<file path="src/rtl/draw_text_banner.sv">
// rtl/draw_text_banner.sv - text banner overlay stage for the VGA pixel pipeline
// Three-stage pass-through with font addressing, box/glyph colouring and a frame-locked blink FSM.
module draw_text_banner #(
  parameter int          X_POS        = 232,
  parameter int          Y_POS        = 208,
  parameter int          CHARS        = 7,
  parameter int          SCALE_LOG2   = 3,
  parameter int          BLINK_FRAMES = 30,
  parameter int          FILL_SCREEN  = 0,
  parameter logic [11:0] BOX_COLOR    = 12'hBDF,
  parameter logic [11:0] TXT_COLOR    = 12'hB1F
) (
  input  logic        pclk,
  input  logic        rst,
  input  logic [10:0] hcount_in,
  input  logic        hsync_in,
  input  logic        hblnk_in,
  input  logic [10:0] vcount_in,
  input  logic        vsync_in,
  input  logic        vblnk_in,
  input  logic [11:0] rgb_in,
  input  logic        show_in,
  input  logic [7:0]  char_pixels,
  output logic [7:0]  char_x,
  output logic [3:0]  char_line,
  output logic [10:0] hcount_out,
  output logic        hsync_out,
  output logic        hblnk_out,
  output logic [10:0] vcount_out,
  output logic        vsync_out,
  output logic        vblnk_out,
  output logic [11:0] rgb_out,
  output logic        active_out
);

  localparam logic [10:0] X0       = 11'(X_POS);
  localparam logic [10:0] Y0       = 11'(Y_POS);
  localparam logic [15:0] X_LO     = 16'(X_POS);
  localparam logic [15:0] X_HI     = 16'(X_POS + CHARS * 8 * (2 ** SCALE_LOG2));
  localparam logic [15:0] Y_LO     = 16'(Y_POS);
  localparam logic [15:0] Y_HI     = 16'(Y_POS + 16 * (2 ** SCALE_LOG2));
  localparam int          CW       = (BLINK_FRAMES > 0) ? $clog2(BLINK_FRAMES + 1) : 1;
  localparam int          LAST     = (BLINK_FRAMES > 0) ? BLINK_FRAMES - 1 : 0;
  localparam logic [CW-1:0] CNT_LAST = CW'(LAST);

  typedef struct packed {
    logic [10:0] hc;
    logic        hs;
    logic        hb;
    logic [10:0] vc;
    logic        vs;
    logic        vb;
    logic [11:0] rgb;
  } tmg_t;

  typedef enum logic [1:0] {IDLE, ON, OFF} state_t;

  tmg_t          s0, d1, d2, q;
  state_t        state;
  logic [CW-1:0] frame_cnt;
  logic          vsync_q;
  logic          vs_rise;
  logic [10:0]   dx0, dy0, dx2;
  logic [2:0]    col;
  logic          in_box, glyph;
  logic [11:0]   rgb_nxt;

  assign s0 = '{hc: hcount_in, hs: hsync_in, hb: hblnk_in, vc: vcount_in,
                vs: vsync_in, vb: vblnk_in, rgb: rgb_in};

  // Font address is issued at stage 0 so the two-cycle ROM chain lines up with stage 2.
  assign dx0       = hcount_in - X0;
  assign dy0       = vcount_in - Y0;
  assign char_x    = rst ? 8'd0 : 8'(dx0 >> (3 + SCALE_LOG2));
  assign char_line = rst ? 4'd0 : 4'(dy0 >> SCALE_LOG2);

  assign dx2    = d2.hc - X0;
  assign col    = 3'(dx2 >> SCALE_LOG2);
  assign glyph  = char_pixels[3'd7 - col];
  assign in_box = ({5'd0, d2.hc} >= X_LO) && ({5'd0, d2.hc} < X_HI) &&
                  ({5'd0, d2.vc} >= Y_LO) && ({5'd0, d2.vc} < Y_HI);
  assign vs_rise = vsync_in & ~vsync_q;

  always_comb begin
    rgb_nxt = d2.rgb;
    if (d2.hb | d2.vb)                          rgb_nxt = 12'h000;
    else if (state == IDLE)                     rgb_nxt = d2.rgb;
    else if (in_box && glyph && (state == ON))  rgb_nxt = TXT_COLOR;
    else if (in_box)                            rgb_nxt = BOX_COLOR;
    else if (FILL_SCREEN != 0)                  rgb_nxt = BOX_COLOR;
  end

  always_ff @(posedge pclk or posedge rst) begin
    if (rst) begin
      d1 <= '0;
      d2 <= '0;
      q  <= '0;
    end else begin
      d1 <= s0;
      d2 <= d1;
      q  <= '{hc: d2.hc, hs: d2.hs, hb: d2.hb, vc: d2.vc,
              vs: d2.vs, vb: d2.vb, rgb: rgb_nxt};
    end
  end

  // Display mode only changes at the start of a frame, so a banner never tears mid-picture.
  always_ff @(posedge pclk or posedge rst) begin
    if (rst) begin
      state     <= IDLE;
      frame_cnt <= '0;
      vsync_q   <= 1'b0;
    end else begin
      vsync_q <= vsync_in;
      if (vs_rise) begin
        if (!show_in) begin
          state     <= IDLE;
          frame_cnt <= '0;
        end else if (state == IDLE) begin
          state     <= ON;
          frame_cnt <= '0;
        end else if (BLINK_FRAMES != 0) begin
          if (frame_cnt == CNT_LAST) begin
            state     <= (state == ON) ? OFF : ON;
            frame_cnt <= '0;
          end else begin
            frame_cnt <= frame_cnt + CW'(1);
          end
        end
      end
    end
  end

  assign hcount_out = q.hc;
  assign hsync_out  = q.hs;
  assign hblnk_out  = q.hb;
  assign vcount_out = q.vc;
  assign vsync_out  = q.vs;
  assign vblnk_out  = q.vb;
  assign rgb_out    = q.rgb;
  assign active_out = (state != IDLE);

endmodule

</file>
<file path="config.mk">
export PLATFORM = ihp-sg13g2
export DESIGN_NAME = draw_text_banner
export DESIGN_NICKNAME = d
export VERILOG_FILES = /design/src/rtl/draw_text_banner.sv
export SDC_FILE = /design/constraint.sdc
export NUM_CORES = 1
export LEC_CHECK = 0
export ABC_AREA = 0
export BUFFER_PORTS_ARGS = -buffer_cell sg13g2_buf_2
export CORE_UTILIZATION = 45
export CTS_CLUSTER_DIAMETER = 60
export DETAILED_ROUTE_END_ITERATION = 12
export GPL_ROUTABILITY_DRIVEN = 0
export HOLD_SLACK_MARGIN = 0.06
export PLACE_DENSITY_LB_ADDON = 0.3
export SLEW_MARGIN = 0
export SYNTH_ARGS = -nofsm -noshare
export SYNTH_HDL_FRONTEND = slang
export SYNTH_SLANG_ARGS = --single-unit
</file>
<file path="constraint.sdc">
create_clock -name pclk -period 3.9 [get_ports pclk]
set_input_delay 0.78 -clock pclk [delete_from_list [all_inputs] [get_ports pclk]]
set_output_delay 0.78 -clock pclk [all_outputs]
set_load 0.02 [all_outputs]
</file>
==> flow_summary.yaml <==
outcome:
  violations: "fanout limit"
  status: "finished, violations left"
floorplanning:
  rows: 32
  tap_cells: 0
  die_y_um: 159.5
  start_util: 0.4655
  ios: 100
  die_area_um2: 25430
  fp.coreArea_um2: 14980
  die_w_um: 159.5
routing:
  routedWlPerCell_um: 25.42
  firstDrtPassIters: 4
  wl_metal3_mm: 4.164
  routedLengthmetal2_mm: 5.913
  wl_metal4_um: 41
  drc: 0
  drt_iter0_drc: 77
  vias_per_cell: 5.163
  drtAntennaViolNets: 0
  num_vias: 2055
  drt-total-wl_mm: 10.12
sta:
  slew_headroom: 0.8125
  slew_violations: 0
  tightestPinTransition_ps: 470.1
  drv_fanout: 1
  min_period_ps: 2312
  hold_viol_final: 0
  setup-tns-final_ps: 0
  fmax_ghz: 0.4324
  rsz0062_at_grt: "no"
  finalSetupViolations: 0
  period_share: 0.5929
  finalWorstSetupSlack_ps: 1588
  hold_slack_ps: 188.0
  fin_skew_ps: 6.897
synthesis:
  avgSynthCellArea_um2: 30.19
  netlist_area_um2: 6973
  yosys_register_bits: 121
  synth_top_area_frac: 0.8501
  yosysSeqAreaShare: 0.8501
  synth_top_area_cell: "dfrbpq_1"
  syn_inst: 231
  yosysWarnings: 1
  synth.distinct_cells: 27
  synthTopCellsByArea: "dfrbpq_1 85%, nor2_1 2.4%, xor2_1 1.2%, a21oi_1 1.2%, inv_1 1.2%"
critical_path:
  crit_required_ps: 3120
  cp.arrival_ps: 1530
  startpoint_type: "input pin"
  path_class: "input pin to output pin"
  endpoint_kind: "output pin"
  cp_max_fo: 3
cells_and_area:
  final_core_util: 0.5902
  fillers: 745
  num_antenna_cells: 0
  area_growth_pct: 26.80
  fin_cells: 398
  nets: 442
  final_area_um2: 8842
  drive_above_1_share: 0.3744
pwr:
  leakage_nw: 445.1
  powerDensity_nw_per_um2: 320.8
  combPwrFrac: 0.047
  power_mw: 2.836
  power.share.switching: 0.1556
  peakVddDrop_mv: 3.175
  seq_power_share: 0.616
  p_clk_frac: 0.337
  p_int_mw: 2.394
  switchingPower_mw: 0.4414
global_routing:
  grt_pass1_wl_mm: 15.95
  grt_overflow: 0
  grt_pass1_vias: 2265
  grt_start_max_net_pins: 17
  track_usage: 0.05656
  antenna_found_initial: 0
clock_network:
  postCtsHoldBufs: 0
  insertion_delay_ps: 420
  clk_pin_slew_ps: 30
  numCtsBuffers: 49
  cts_tree: "done"
  root_buffer: "buf_4"
  cts.sinks: 121
  clock_tree.buffer_depth: 3
  htree_levels: 5
  ctsResizeCount: 0
  postCtsSetupRepairBufs: 0
place:
  dp.cells: 342
  port_buffers: 96
  hpwl_mm: 7.316
  place_ws_ps: 1597
  dpl_cell_area_um2: 7947
run:
  maxCapViolCount: 0
worst_hold_path:
  hp-class: "register to register"
flip-flops by register name, indices dropped and copies added, names as in the netlist:
signal / cells
hcount_out: 11
vcount_out: 11
vsync_q: 1
d1: 37
frame_cnt: 5
hblnk_out: 1
hsync_out: 1
rgb_out: 12
state: 2
vblnk_out: 1
vsync_out: 1
d2: 38
layout by cell type, fill, tap and decap left out, types with 2 or more instances in the layout:
cell | netlist | final
inv_1 | 15 | 22
buf_4 | 0 | 33
xor2_1 | 6 | 6
mux2_1 | 4 | 4
buf_8 | 0 | 16
o21ai_1 | 8 | 8
nor4_1 | 2 | 2
nand2b_1 | 2 | 2
nand4_1 | 3 | 3
buf_1 | 4 | 20
tielo | 1 | 3
nor3_1 | 3 | 3
dfrbpq_1 | 121 | 121
a21oi_1 | 9 | 9
nand3_1 | 2 | 2
nand2_1 | 4 | 4
buf_2 | 3 | 96
nor2_1 | 23 | 23
and2_1 | 4 | 4
nor2b_1 | 5 | 5
xnor2_1 | 4 | 4
path summary, 6_finish.rpt:
check	cells after the start	slack [ps]	start	end
worst max register to register	4	2640	state[0]	rgb_out[3]
min in group asynchronous	2	740	rst	d1[32]
worst max-delay path	7	1590	hcount_in[3]	char_x[4]
worst min register to register	0	190	d1[34]	d2[34]
max in group asynchronous	6	2250	rst	d2[9]
worst min-delay path	0	190	d1[34]	d2[34]
cells in the mapped netlist:
cell / count
dfrbpq_1: 121
nor2_1: 23
inv_1: 15
a21oi_1: 9
o21ai_1: 8
xor2_1: 6
nor2b_1: 5
and2_1: 4
buf_1: 4
mux2_1: 4
nand2_1: 4
xnor2_1: 4
buf_2: 3
nand4_1: 3
nor3_1: 3
nand2b_1: 2
nand3_1: 2
nor4_1: 2
a21o_2: 1
a21oi_2: 1
and4_1: 1
and4_2: 1
mux4_1: 1
nor2b_2: 1
or2_1: 1
or3_1: 1
tielo: 1
routing by layer:
| layer | GRT usage | up-vias | share of wire |
|---|---|---|---|
| Metal1 | - | 1179 | - |
| Metal4 | 0 | 0 | 0.0041 |
| Metal5 | 0 | - | 0 |
| Metal3 | 0.08558 | 10 | 0.41 |
| Metal2 | 0.1481 | 866 | 0.58 |
logic make-up (layout without fill, tap and decap cells):
logic type / Yosys count / in the layout / synth area share
flops: 121 / 121 / 0.8501
mux: 5 / 5 / 0.01587
xor+xnor: 10 / 10 / 0.02082
buf+inv: 22 / 187 / 0.01978
other cells: 1 / 3 / 0.001041
compound gates: 19 / 19 / 0.02628
simple gates: 53 / 53 / 0.06609
worst max-delay path, stage by stage:
cell and delay (ps):
buf_2 60, o21ai_1 170, nor3_1 120, nor3_1 130, xnor2_1 120, nor2_1 50
buf_2 100
cell type report:
cell class	instances	area, um^2	area share
Inverter	15	81.65	0.009235
Clock inverter	7	38.10	0.004309
Clock buffer	49	856.4	0.09686
Tie cell	3	21.77	0.002463
Sequential cell	121	5928	0.6704
Multi-Input combinational cell	87	899.9	0.1018
Timing Repair Buffer	116	1016	0.1149
power groups by stage:
stage | logic (mW) | registers, mW | clock network (mW)
floorplan | 0.0678 | 1.77 | 0
global placement | 0.134 | 1.76 | 0
detailed placement | 0.136 | 1.76 | 0
CTS | 0.137 | 1.75 | 0.974
global route | 0.148 | 1.75 | 1.04
finish | 0.134 | 1.75 | 0.956
No activity file was read; power rests on OpenSTA's default activity.
